## config.mk

```make
export PLATFORM = ihp-sg13g2
export DESIGN_NAME = mips_multicycle_ctrl
export DESIGN_NICKNAME = d
export VERILOG_FILES = /design/src/rtl/mips_multicycle_ctrl.sv
export SDC_FILE = /design/constraint.sdc
export NUM_CORES = 1
export LEC_CHECK = 0
export ABC_AREA = 1
export BUFFER_PORTS_ARGS = -buffer_cell sg13g2_buf_2
export CAP_MARGIN = 20
export CORE_AREA = 20 20 83 86
export DETAILED_ROUTE_END_ITERATION = 7
export DIE_AREA = 0 0 103 106
export HOLD_SLACK_MARGIN = 0.12
export MAX_ROUTING_LAYER = Metal4
export PLACE_DENSITY = 0.59
export SYNTH_ARGS = -nofsm -noshare
export SYNTH_HDL_FRONTEND = slang
export SYNTH_SLANG_ARGS = --single-unit
```

## constraint.sdc

```tcl
create_clock -name clk -period 1.05 [get_ports clk]
set_input_delay 0.1575 -clock clk [delete_from_list [all_inputs] [get_ports clk]]
set_output_delay 0.1575 -clock clk [all_outputs]
set_load 0.005 [all_outputs]
```

## src/rtl/mips_multicycle_ctrl.sv

```systemverilog
// Multicycle MIPS control unit: a Moore FSM that sequences fetch, decode,
// execute, memory and writeback for lw, sw, R-type, beq, addi and j. It drives
// every datapath enable and mux select and derives the ALU function code F.
module mips_multicycle_ctrl #(
  parameter bit ILLEGAL_CHECK = 1'b1
) (
  input  logic       clk,
  input  logic       rst_n,
  input  logic [5:0] Op,
  input  logic [5:0] Funct,
  input  logic       Zero,
  output logic [2:0] F,
  output logic       IorD,
  output logic       MemWrite,
  output logic       IRWrite,
  output logic       RegDst,
  output logic       MemtoReg,
  output logic       RegWrite,
  output logic       ALUSrcA,
  output logic [1:0] ALUSrcB,
  output logic [1:0] PCSrc,
  output logic       PCEn,
  output logic [3:0] state,
  output logic       err
);

  typedef enum logic [3:0] {
    StFetch   = 4'd0,
    StDecode  = 4'd1,
    StMemAdr  = 4'd2,
    StMemRd   = 4'd3,
    StMemWb   = 4'd4,
    StMemWr   = 4'd5,
    StExecute = 4'd6,
    StAluWb   = 4'd7,
    StBranch  = 4'd8,
    StAddiEx  = 4'd9,
    StAddiWb  = 4'd10,
    StJump    = 4'd11
  } state_e;

  localparam logic [5:0] OpLw    = 6'b100011;
  localparam logic [5:0] OpSw    = 6'b101011;
  localparam logic [5:0] OpRtype = 6'b000000;
  localparam logic [5:0] OpBeq   = 6'b000100;
  localparam logic [5:0] OpAddi  = 6'b001000;
  localparam logic [5:0] OpJ     = 6'b000010;

  localparam logic [2:0] FAnd = 3'b000;
  localparam logic [2:0] FOr  = 3'b001;
  localparam logic [2:0] FAdd = 3'b010;
  localparam logic [2:0] FSub = 3'b110;
  localparam logic [2:0] FSlt = 3'b111;

  state_e     state_q, state_d;
  logic       err_q, err_d;
  logic       illegal;
  logic       funct_legal;
  logic [2:0] funct_f;
  logic       pc_write;
  logic       branch;

  // R-type Funct to ALU function, plus whether the Funct is one we support.
  always_comb begin
    funct_legal = 1'b1;
    funct_f     = FAdd;
    case (Funct)
      6'b100000: funct_f = FAdd;
      6'b100010: funct_f = FSub;
      6'b100100: funct_f = FAnd;
      6'b100101: funct_f = FOr;
      6'b101010: funct_f = FSlt;
      default:   funct_legal = 1'b0;
    endcase
  end

  // Next-state logic; illegal encodings are caught in DECODE so no write state is reached.
  always_comb begin
    state_d = StFetch;
    err_d   = err_q;
    illegal = 1'b0;
    case (state_q)
      StFetch:  state_d = StDecode;
      StDecode: begin
        case (Op)
          OpLw, OpSw: state_d = StMemAdr;
          OpRtype: begin
            if (funct_legal) state_d = StExecute;
            else             illegal = 1'b1;
          end
          OpBeq:   state_d = StBranch;
          OpAddi:  state_d = StAddiEx;
          OpJ:     state_d = StJump;
          default: illegal = 1'b1;
        endcase
        if (illegal && ILLEGAL_CHECK) err_d = 1'b1;
      end
      StMemAdr:  state_d = (Op == OpSw) ? StMemWr : StMemRd;
      StMemRd:   state_d = StMemWb;
      StExecute: state_d = StAluWb;
      StAddiEx:  state_d = StAddiWb;
      default:   state_d = StFetch;  // writeback/branch/jump states and unused encodings
    endcase
  end

  // State and sticky error register with asynchronous reset.
  always_ff @(posedge clk or negedge rst_n) begin
    if (!rst_n) begin
      state_q <= StFetch;
      err_q   <= 1'b0;
    end else begin
      state_q <= state_d;
      err_q   <= err_d;
    end
  end

  // Moore output decode; write enables are suppressed while reset is held.
  always_comb begin
    F        = FAdd;
    IorD     = 1'b0;
    MemWrite = 1'b0;
    IRWrite  = 1'b0;
    RegDst   = 1'b0;
    MemtoReg = 1'b0;
    RegWrite = 1'b0;
    ALUSrcA  = 1'b0;
    ALUSrcB  = 2'b00;
    PCSrc    = 2'b00;
    pc_write = 1'b0;
    branch   = 1'b0;
    case (state_q)
      StFetch: begin
        IRWrite  = 1'b1;
        pc_write = 1'b1;
        ALUSrcB  = 2'b01;
      end
      StDecode: ALUSrcB = 2'b11;
      StMemAdr: begin
        ALUSrcA = 1'b1;
        ALUSrcB = 2'b10;
      end
      StMemRd: IorD = 1'b1;
      StMemWb: begin
        MemtoReg = 1'b1;
        RegWrite = 1'b1;
      end
      StMemWr: begin
        IorD     = 1'b1;
        MemWrite = 1'b1;
      end
      StExecute: begin
        ALUSrcA = 1'b1;
        F       = funct_f;
      end
      StAluWb: begin
        RegDst   = 1'b1;
        RegWrite = 1'b1;
      end
      StBranch: begin
        ALUSrcA = 1'b1;
        F       = FSub;
        PCSrc   = 2'b01;
        branch  = 1'b1;
      end
      StAddiEx: begin
        ALUSrcA = 1'b1;
        ALUSrcB = 2'b10;
      end
      StAddiWb: RegWrite = 1'b1;
      StJump: begin
        PCSrc    = 2'b10;
        pc_write = 1'b1;
      end
      default: ;
    endcase
    PCEn = pc_write | (branch & Zero);
    if (!rst_n) begin
      IRWrite  = 1'b0;
      PCEn     = 1'b0;
      MemWrite = 1'b0;
      RegWrite = 1'b0;
    end
  end

  assign state = state_q;
  assign err   = err_q;

endmodule
```

### Yosys cells after proc, flatten, opt, wreduce, memory -nomap -nowiden

Cells that the tools add are included.
Widths: inputs -> output; s select.

* input port bits: 15
* logic and storage cells: 61
* flip-flop bits (word level): 5
* output and inout port bits: 20

* bitwise logic cells: 2
* multiplexer cells: 25
* reductions and logical operators: 11
* equality and inequality tests: 21

Operators by type and width (number)
* $eq 6x6->1 const B: 7
* $pmux 4 s6: 1
* $pmux 4 s5: 1
* $eq 4x3->1 const B: 4
* $eq 4x4->1 const B: 4
* $mux 1: 16
* $pmux 3 s4: 1
* $reduce_or 5->1: 2
* $eq 4x2->1 const B: 2
* $reduce_or 2->1: 4
* $eq 6x2->1 const B: 1
* $eq 6x3->1 const B: 1
* $eq 6x4->1 const B: 1
* $logic_not 6->1: 1
* $mux 3: 2
* $pmux 2 s3: 1
* $pmux 3 s2: 1
* $eq 4x1->1 const B: 1
* $logic_not 4->1: 1
* $pmux 2 s2: 1
* $reduce_or 4->1: 1
* $reduce_or 3->1: 1
* $pmux 1 s2: 1
* $reduce_and 2->1: 1
* other kinds (2): 2

### Logic depth before layout (Yosys ltp)

Gate-level depths: netlist of run 1.

* depth in word-level cells: 7
* gate-level depth with buffers: 7

### Least setup slack after synthesis of run 1

Ideal clock, no wire load.

* path type: register to output
* start: register state_q[1], in the netlist state[1]
* end: output port F[0]
* stages on the path, launching flop included: 5
* arrival time: 0.764 ns
* required time: 0.892 ns
* setup slack: 0.128 ns
* buffers on the path: 0
* path through: dfrbpq_1 > nand3_1 > nor2_2 > nand3_1 > o21ai_1

* cells in the longest elaborated chain, start to end: 2
* elaborated cells between the ends (all ways): 3
* those cells by class: 2 x eq/ne; 1 x mux

Ends and longest elaborated chain
* start, declared: line 55 `state_e state_q, state_d;`
* start signal, assigned: line 109 `state_q <= StFetch;`
* start signal, assigned: line 112 `state_q <= state_d;`
* $eq 4x4->1 / $eq 4x3->1 (equally long branches): line 131 `case (state_q)`
* $pmux 3 s2 *: line 131
* end, declared: line 12 `output logic [2:0] F,`

Every way passes the cells marked *; elsewhere a longest branch is shown, timed or not.

### Worst setup path in the final report of run 1

* start: register state_q[2], in the netlist state[2]
* end: output port RegWrite

* cells in the longest elaborated chain, start to end: 4
* elaborated cells between the ends (all ways): 6
* those cells by class: 3 x eq/ne; 2 x mux; 1 x reduce/logical

Ends and longest elaborated chain
* $eq 4x4->1 / $eq 4x3->1 (equally long branches): line 131
* $reduce_or 3->1 (no source line) *
* $mux 1 *: line 131
* $mux 1 *: line 177 `if (!rst_n) begin`
* end, declared: line 18 `output logic RegWrite,`

Marks and branches as above.

==> impl_metrics.py, run 1 <==
metrics = {
    "yosys": {
        "synth_area_leaders": "dfrbpq_1 25%, nand2_1 16%, inv_1 11%, nand3_1 10%, nor2_1 8.9%",
        "synth_comb_area_leader": "simple AND/OR/NAND/NOR gates",
        "syn-num-nets": 113,
        "synth_top_area_frac": 0.251,
        "synth-seq-cells": 5,
        "synthTopCellsByCount": "21 x nand2_1, 19 x inv_1, 12 x nor2_1",
        "synth_compound_area_frac": 0.0836,
        "syn_area_um2": 976,
        "syn_avg_cell_area_um2": 9.96,
        "synthMuxAreaShare": 0,
        "netlist_instances": 98,
        "synth-xor-area-share": 0,
        "synthDistinctLibCells": 17,
        "yosys.area_share.simple": 0.541,
        "yosys_warnings": 1,
        "yosysSeqAreaShare": 0.251,
        "yosysTopAreaCell": "dfrbpq_1",
        "yosysMostFrequentCell": "nand2_1",
        "synth_ff_type": "dfrbpq_1",
    },
    "global_routing": {
        "globalRouteOverflowTotal": 0,
        "grt_pass1_wl_um": 4890,
        "antenna_found_initial": 0,
        "grt_pass1_vias": 830,
        "globalRouteTotalUtil": 0.0566,
        "grt_max_degree": 8,
    },
    "sta": {
        "finalSetupTns_ps": -17.5,
        "fin_skew_ps": 2.93,
        "fmax_mhz": 937,
        "setup_viol_count_final": 1,
        "worst_pin_slew_ps": 218,
        "slew_viol_final": 0,
        "setup_ws_ps": -17.5,
        "finalHoldViolCount": 0,
        "hold_ws_ps": 235,
        "fin_crit_ps": 1070,
        "fin_crit_sh": 1.02,
        "rsz0062_at_grt": "true",
        "drv_fanout": 0,
        "slew_headroom": 0.913,
    },
    "drt": {
        "dr.pass1.iters": 4,
        "vias": 774,
        "metal4_wirelength_um": 7,
        "drtAntennaViolNets": 0,
        "routed_wl_um": 3090,
        "drt_iter0_markers": 31,
        "drt-vias-per-instance": 4.93,
        "drc_errors": 0,
        "drt-metal2-wl_um": 1880,
        "wire_per_inst_um": 19.7,
        "metal3_length_um": 1200,
    },
    "final_layout": {
        "final_net_count": 173,
        "drive_gt1_frac": 0.363,
        "n_fill_cell": 267,
        "area_delta_synth_final_pct": 55.9,
        "insertedDiodeCount": 0,
    },
    "worst_hold_path": {
        "hp-class": "in -> async",
    },
    "worst_setup_path": {
        "cp-startpoint": "state[2]",
        "cp.arrival_ps": 910,
        "critPathMaxFanout": 3,
        "critPathCaptureType": "output port",
        "cp-start-kind": "register",
        "worst-endpoint-required_ps": 890,
        "path_class": "reg -> out",
        "reg2reg_from": "state[2]",
    },
    "clock_tree": {
        "cts_root_buf": "buf_2",
        "clock-sinks": 5,
        "htreeDepth": 1,
        "cts_made_buffers": 3,
        "cts_hold_buffers": 0,
        "cts_tree": "done",
        "clk_latency_ps": 140,
        "clkTransAtPathRegs_ps": 40,
        "cts_max_path_buffers": 2,
    },
    "placement": {
        "port_buffers": 34,
        "gp_congestion": 0.636,
        "dp_hpwl_um": 2530,
    },
    "outcome": {
        "violations": "setup timing",
        "status": "finished with violations",
    },
    "floorplanning": {
        "core-area_um2": 3770,
        "taps": 0,
        "die-area_um2": 10900,
        "chipWidth_um": 103,
        "initial_utilization": 0.259,
        "dieHeight_um": 106,
        "io_pins": 35,
        "num_rows": 16,
    },
    "power": {
        "ir_drop_uv": 7920,
        "power.density_nw_per_um2": 638,
        "power.leakage_nw": 145,
    },
    "flow_run": {
        "drv_cap": 0,
    },
}
## final cells by class
| type | instances | area, um^2 | area share |
|---|---|---|---|
| multi-input cells | 72 | 640 | 0.421 |
| repair buffers | 55 | 475 | 0.312 |
| flip-flops and latches | 5 | 250 | 0.164 |
| inverters | 21 | 123 | 0.0810 |
| clock buffers | 3 | 27.2 | 0.0179 |
| clock inverters | 1 | 5.44 | 0.00358 |
## cell families after synthesis
kind of cell / Yosys count
AOI/OAI and AO/OA: 9
buffers and inverters: 21
DFF: 5
and+or+nand+nor: 63
## registers in the layout, indices dropped and copies added (netlist names)
name	count
err	1
state	4
## power by group
part | total (mW) | internal, mW | switching, mW
sequential | 0.340 | 0.317 | 0.0234
clock | 0.104 | 0.0588 | 0.0448
combinational | 0.527 | 0.250 | 0.277
total | 0.971 | 0.626 | 0.345
## worst max-delay path, stage by stage (launching register included)
cell,delay (ps)
dfrbpq_1,180
inv_1,60
nor2_1,120
inv_1,90
nor3_2,110
nor2_1,60
a21oi_1,70
buf_2,90
## cells in the final DEF, fill, tap and decap left out, drive strengths merged
cell type	instances
nor2	13
nand2	21
o21ai	2
buf	58
nand4	2
and2	2
nor3	8
nand2b	3
nand3	11
nand3b	1
nor2b	2
inv	22
dfrbpq	5
a21oi	7
## repair_timing
action / 4_1_cts / 5_1_grt
endpoints found under the setup margin: 4 / 9
setup buffers: 10 / 5
hold endpoints to repair: 0 / 0
pin swaps: 4 / 5
resized for setup: 7 / 10
## final timing paths
kind                                 end  slack [ps]  cells past startpoint
max in group asynchronous       state[2]         790                      1
worst min register to register       err         290                      2
min in group clk                     err         290                      2
worst max register to register  state[2]         110                     10
worst min-delay path            state[0]         240                      1
worst max-delay path            RegWrite         -20                      7
## metal layers
layer,share of wire,global-route usage
Metal2,0.61,0.113
Metal3,0.39,0.0566
Metal4,0.0023,0
Metal5,0,-
## through the flow
step           power (mW)  worst slack (ps)  utilization  instances  area [um^2]
6_report            0.971             -17.5        0.403        157         1520
3_3_place_gp        0.780               114        0.354        139         1340
2_1_floorplan       0.556               128            -         98          976
5_1_grt              1.05              -119        0.403        157         1520
4_1_cts             0.923              4.25        0.387        153         1460
3_5_place_dp        0.780               102        0.354        139         1340
(Power assumes the default switching activity.)
==> run 2: changes to the inputs <==
--- a/config.mk
+++ b/config.mk
@@ -14,6 +14,7 @@
 export HOLD_SLACK_MARGIN = 0.12
 export MAX_ROUTING_LAYER = Metal4
 export PLACE_DENSITY = 0.59
+export SKIP_LAST_GASP = 1
 export SYNTH_ARGS = -nofsm -noshare
 export SYNTH_HDL_FRONTEND = slang
 export SYNTH_SLANG_ARGS = --single-unit
==> run 2 against run 1 <==
Against the previous run: the run still ends with setup timing unresolved; register-to-register slack about the same; final area down 0.12%; worst hold slack unchanged; largest power group unchanged.
==> impl_metrics.py, run 2 (synthesis gave the netlist of run 1 again) <==
metrics = {
    "final_layout": {
        "final_cell_mix": "41 x buf_2, 20 x inv_1, 19 x nand2_1",
        "largest_reg_flops": 4,
        "drive_gt1_frac": 0.357,
        "utilization": 0.403,
        "multi_input_comb_area_um2": 640,
        "n_fill_cell": 267,
        "mostFrequentLayoutCell": "buf_2",
        "final_cells": 157,
        "insertedDiodeCount": 0,
        "final_net_count": 173,
        "seqCellArea_um2": 250,
        "area_delta_synth_final_pct": 55.8,
    },
    "clock_tree": {
        "clock-sinks": 5,
        "clkTransAtPathRegs_ps": 40,
        "cts_made_buffers": 3,
        "htreeDepth": 1,
        "clk_latency_ps": 140,
        "cts_hold_buffers": 0,
        "cts_root_buf": "buf_2",
        "cts_max_path_buffers": 2,
        "cts_tree": "done",
    },
    "worst_setup_path": {
        "cp-start-kind": "register",
        "cp_cell_sequence": "inv_1, nor2_1, inv_1, nor3_2, nor2_1, a21oi_1, buf_2",
        "reg2reg_from": "state[2]",
        "cp.arrival_ps": 910,
        "cp-startpoint": "state[2]",
        "critPathCaptureType": "output port",
        "worst-endpoint-required_ps": 890,
        "cp_slowest_stage_delay_ps": 180,
        "critPathMaxFanout": 3,
        "cpMaxStageDelayCell": "dfrbpq_1",
        "path_class": "reg -> out",
    },
    "floorplanning": {
        "initial_utilization": 0.259,
        "io_pins": 35,
        "dieHeight_um": 106,
        "die-area_um2": 10900,
        "num_rows": 16,
        "chipWidth_um": 103,
        "taps": 0,
        "core-area_um2": 3770,
    },
    "flow_run": {
        "drv_cap": 0,
    },
    "drt": {
        "drc_errors": 0,
        "drtAntennaViolNets": 0,
        "vias": 771,
        "wire_per_inst_um": 19.6,
        "drt_iter0_markers": 44,
        "drt-vias-per-instance": 4.91,
        "dr.pass1.iters": 4,
        "routed_wl_um": 3080,
    },
    "placement": {
        "dp_hpwl_um": 2530,
        "port_buffers": 34,
        "pre_cts_ws_ps": 102,
        "gp_congestion": 0.636,
        "dp_cells": 139,
    },
    "sta": {
        "drv_fanout": 0,
        "finalSetupTns_ps": -18.4,
        "worst_pin_slew_ps": 218,
        "setup_viol_count_final": 1,
        "rsz0062_at_grt": "true",
        "fmax_mhz": 936,
        "fin_skew_ps": 2.93,
        "setup_ws_ps": -18.4,
        "slew_headroom": 0.913,
        "slew_viol_final": 0,
        "fin_crit_ps": 1070,
        "finalHoldViolCount": 0,
        "fin_crit_sh": 1.02,
    },
    "global_routing": {
        "grt_pass1_vias": 830,
        "metal3_usage": 0.0566,
        "grt_pass1_wl_um": 4890,
        "grt_util_metal4": 0,
        "busiest_layer": "Metal2",
        "globalRouteTotalUtil": 0.0566,
        "grt_max_degree": 8,
        "use_metal2": 0.113,
        "antenna_found_initial": 0,
        "globalRouteOverflowTotal": 0,
    },
    "power": {
        "power.density_nw_per_um2": 638,
        "power.leakage_nw": 145,
        "ir_drop_uv": 5770,
        "fin_total_pwr_uw": 970,
    },
    "outcome": {
        "violations": "setup timing",
        "status": "finished with violations",
    },
    "worst_hold_path": {
        "hp-class": "in -> async",
    },
}
[run 2: path summary, 6_finish.rpt]
kind	end	slack (ps)	cells past startpoint
setup reg to reg	state[2]	110	10
max in group asynchronous	state[2]	790	1
setup / recovery	RegWrite	-20	7
min in group clk	err	290	2
hold reg to reg	err	290	2
hold / removal	state[0]	240	1
[run 2: layer usage]
layer   part of all wire  wire (um)
Metal2              0.61       1880
Metal3              0.39       1190
Metal4            0.0023          7
Metal5                 0          0
[run 2: stage by stage]
step / area, um^2 / hold slack [ps]
6_report: 1520 / 235
5_1_grt: 1520 / 229
4_1_cts: 1460 / 237
3_5_place_dp: 1340 / 278
3_3_place_gp: 1340 / 278
2_1_floorplan: 976 / 255
[run 2: worst max-delay path, delay by kind of cell, from the launching register on]
kind | cells | cell delay (ps)
AOI/OAI and AO/OA | 1 | 70
buffers and inverters | 3 | 240
and+or+nand+nor | 3 | 290
DFF | 1 | 180
[run 2: final cells by class]
type | count | share of cell area
multi-input cells | 72 | 0.421
inverters | 21 | 0.0800
repair buffers | 55 | 0.313
clock buffers | 3 | 0.0179
flip-flops and latches | 5 | 0.165
clock inverters | 1 | 0.00358
[run 2: where the power goes]
group	internal (mW)	switching [mW]
Clock	0.0588	0.0448
Combinational	0.251	0.276
Sequential	0.317	0.0234
Total	0.626	0.344
[run 2: timing repair]
| action | CTS | global route |
|---|---|---|
| setup buffers | 10 | 5 |
| pin swaps | 4 | 4 |
| endpoints found under the setup margin | 4 | 9 |
| cloned | 0 | 0 |
| resized for setup | 6 | 10 |
==> run 3: changes to the inputs <==
--- a/config.mk
+++ b/config.mk
@@ -14,6 +14,7 @@
 export HOLD_SLACK_MARGIN = 0.12
 export MAX_ROUTING_LAYER = Metal4
 export PLACE_DENSITY = 0.59
+export SETUP_SLACK_MARGIN = 0.2
 export SKIP_LAST_GASP = 1
 export SYNTH_ARGS = -nofsm -noshare
 export SYNTH_HDL_FRONTEND = slang
==> run 3 against run 2 <==
Against the previous run: the run now ends clean; clock power about the same; combinational power rose by 19%; cell count rose by 5.1%; total power is 11% higher; highest routed layer unchanged.
==> impl_metrics.py, run 3 (synthesis gave the netlist of run 1 again) <==
metrics = {
    "final_layout": {
        "drive_gt1_frac": 0.418,
        "area_delta_synth_final_pct": 66.2,
        "final_cell_mix": "41 x buf_2, 23 x buf_1, 15 x inv_1",
        "final_net_count": 181,
        "largest_reg_flops": 4,
        "stdcell_area_um2": 1620,
        "multi_input_comb_area_um2": 662,
        "seqCellArea_um2": 252,
        "insertedDiodeCount": 0,
        "mostFrequentLayoutCell": "buf_2",
        "n_fill_cell": 259,
    },
    "drt": {
        "drtAntennaViolNets": 0,
        "vias": 808,
        "dr.pass1.iters": 4,
        "drc_errors": 0,
        "wire_per_inst_um": 19.9,
        "routed_wl_um": 3290,
        "drt-vias-per-instance": 4.90,
        "drt_iter0_markers": 39,
    },
    "sta": {
        "fin_crit_ps": 1040,
        "rsz0062_at_grt": "true",
        "finalHoldViolCount": 0,
        "setup_viol_count_final": 0,
        "fin_crit_sh": 0.989,
        "worst_pin_slew_ps": 224,
        "finalSetupTns_ps": 0,
        "fmax_mhz": 963,
        "drv_fanout": 0,
        "hold_ws_ps": 241,
        "fin_skew_ps": 3.59,
        "slew_headroom": 0.911,
        "slew_viol_final": 0,
    },
    "global_routing": {
        "metal3_usage": 0.0546,
        "use_metal2": 0.122,
        "grt_util_metal4": 0,
        "grt_pass1_wl_um": 5130,
        "globalRouteOverflowTotal": 0,
        "globalRouteTotalUtil": 0.0583,
        "grt_max_degree": 8,
        "busiest_layer": "Metal2",
        "antenna_found_initial": 0,
        "grt_pass1_vias": 833,
    },
    "worst_setup_path": {
        "critPathCaptureType": "output port",
        "cp-start-kind": "register",
        "cp.arrival_ps": 880,
        "path_class": "reg -> out",
        "worst-endpoint-required_ps": 890,
        "critPathMaxFanout": 3,
    },
    "power": {
        "power.density_nw_per_um2": 666,
        "power.leakage_nw": 140,
        "fin_total_pwr_mw": 1.08,
        "ir_drop_uv": 5240,
    },
    "flow_run": {
        "drv_cap": 0,
    },
    "clock_tree": {
        "cts_tree": "done",
        "cts_hold_buffers": 0,
        "clk_latency_ps": 140,
        "cts_made_buffers": 3,
        "clkTransAtPathRegs_ps": 40,
        "cts_root_buf": "buf_2",
        "cts_max_path_buffers": 2,
        "htreeDepth": 1,
        "clock-sinks": 5,
    },
    "floorplanning": {
        "io_pins": 35,
        "taps": 0,
        "core-area_um2": 3770,
        "die-area_um2": 10900,
        "initial_utilization": 0.259,
        "num_rows": 16,
        "chipWidth_um": 103,
        "dieHeight_um": 106,
    },
    "worst_hold_path": {
        "hp-class": "in -> async",
    },
    "outcome": {
        "status": "finished clean",
    },
    "placement": {
        "placed_cell_area_um2": 1320,
        "gp_congestion": 0.634,
        "port_buffers": 34,
        "dp_hpwl_um": 2460,
    },
}
## run 3: cell count changes in the layout (fill, tap and decap cells not counted), sizes merged
cell | previous run | this run
buf | 58 | 66
## run 3: worst max-delay path, stage by stage (launching register included)
cell and delay, ps:
dfrbpq_2 200, buf_1 80, nor3_2 110, buf_2 110, a21oi_1 60, a21oi_1 80, buf_2 90
## run 3: cell type report
type                            count  area share
Inverter                           21      0.0828
Clock inverter                      1     0.00336
Timing Repair Buffer               63       0.333
Multi-Input combinational cell     72       0.408
Sequential cell                     5       0.155
Clock buffer                        3      0.0168
## run 3: path summary, 6_finish.rpt
kind | from | slack, ps | endpoint | depth (start not counted)
min reg2reg | err | 290 | err | 2
min | rst_n | 240 | state[2] | 1
max | state[1] | 10 | PCEn | 6
max reg2reg | state[1] | 80 | state[2] | 8
max in group asynchronous | rst_n | 790 | state[3] | 1
min in group clk | err | 290 | err | 2
## run 3: metal layers
layer / routed length [um] / vias up
Metal2: 1950 / 343
Metal1: - / 448
Metal5: 0 / -
Metal3: 1250 / 17
Metal4: 97 / 0
## run 3: power breakdown
part / switching (mW) / internal (mW)
Sequential: 0.0266 / 0.318
Combinational: 0.329 / 0.300
Clock: 0.0477 / 0.0588
## run 3: repair_timing
| action | CTS | global route |
|---|---|---|
| setup buffers | 16 | 8 |
| setup endpoints to repair | 17 | 20 |
| hold endpoints to repair | 0 | 0 |
| resized for setup | 19 | 7 |
| pin swaps | 11 | 4 |
## run 3: per-stage QoR
stage          std cells  setup slack [ps]   util
2_1_floorplan         98               150      -
3_3_place_gp         137               112  0.351
3_5_place_dp         137              96.4  0.351
4_1_cts              157              26.3  0.409
5_1_grt              165             -75.2  0.430
6_report             165              11.2  0.430
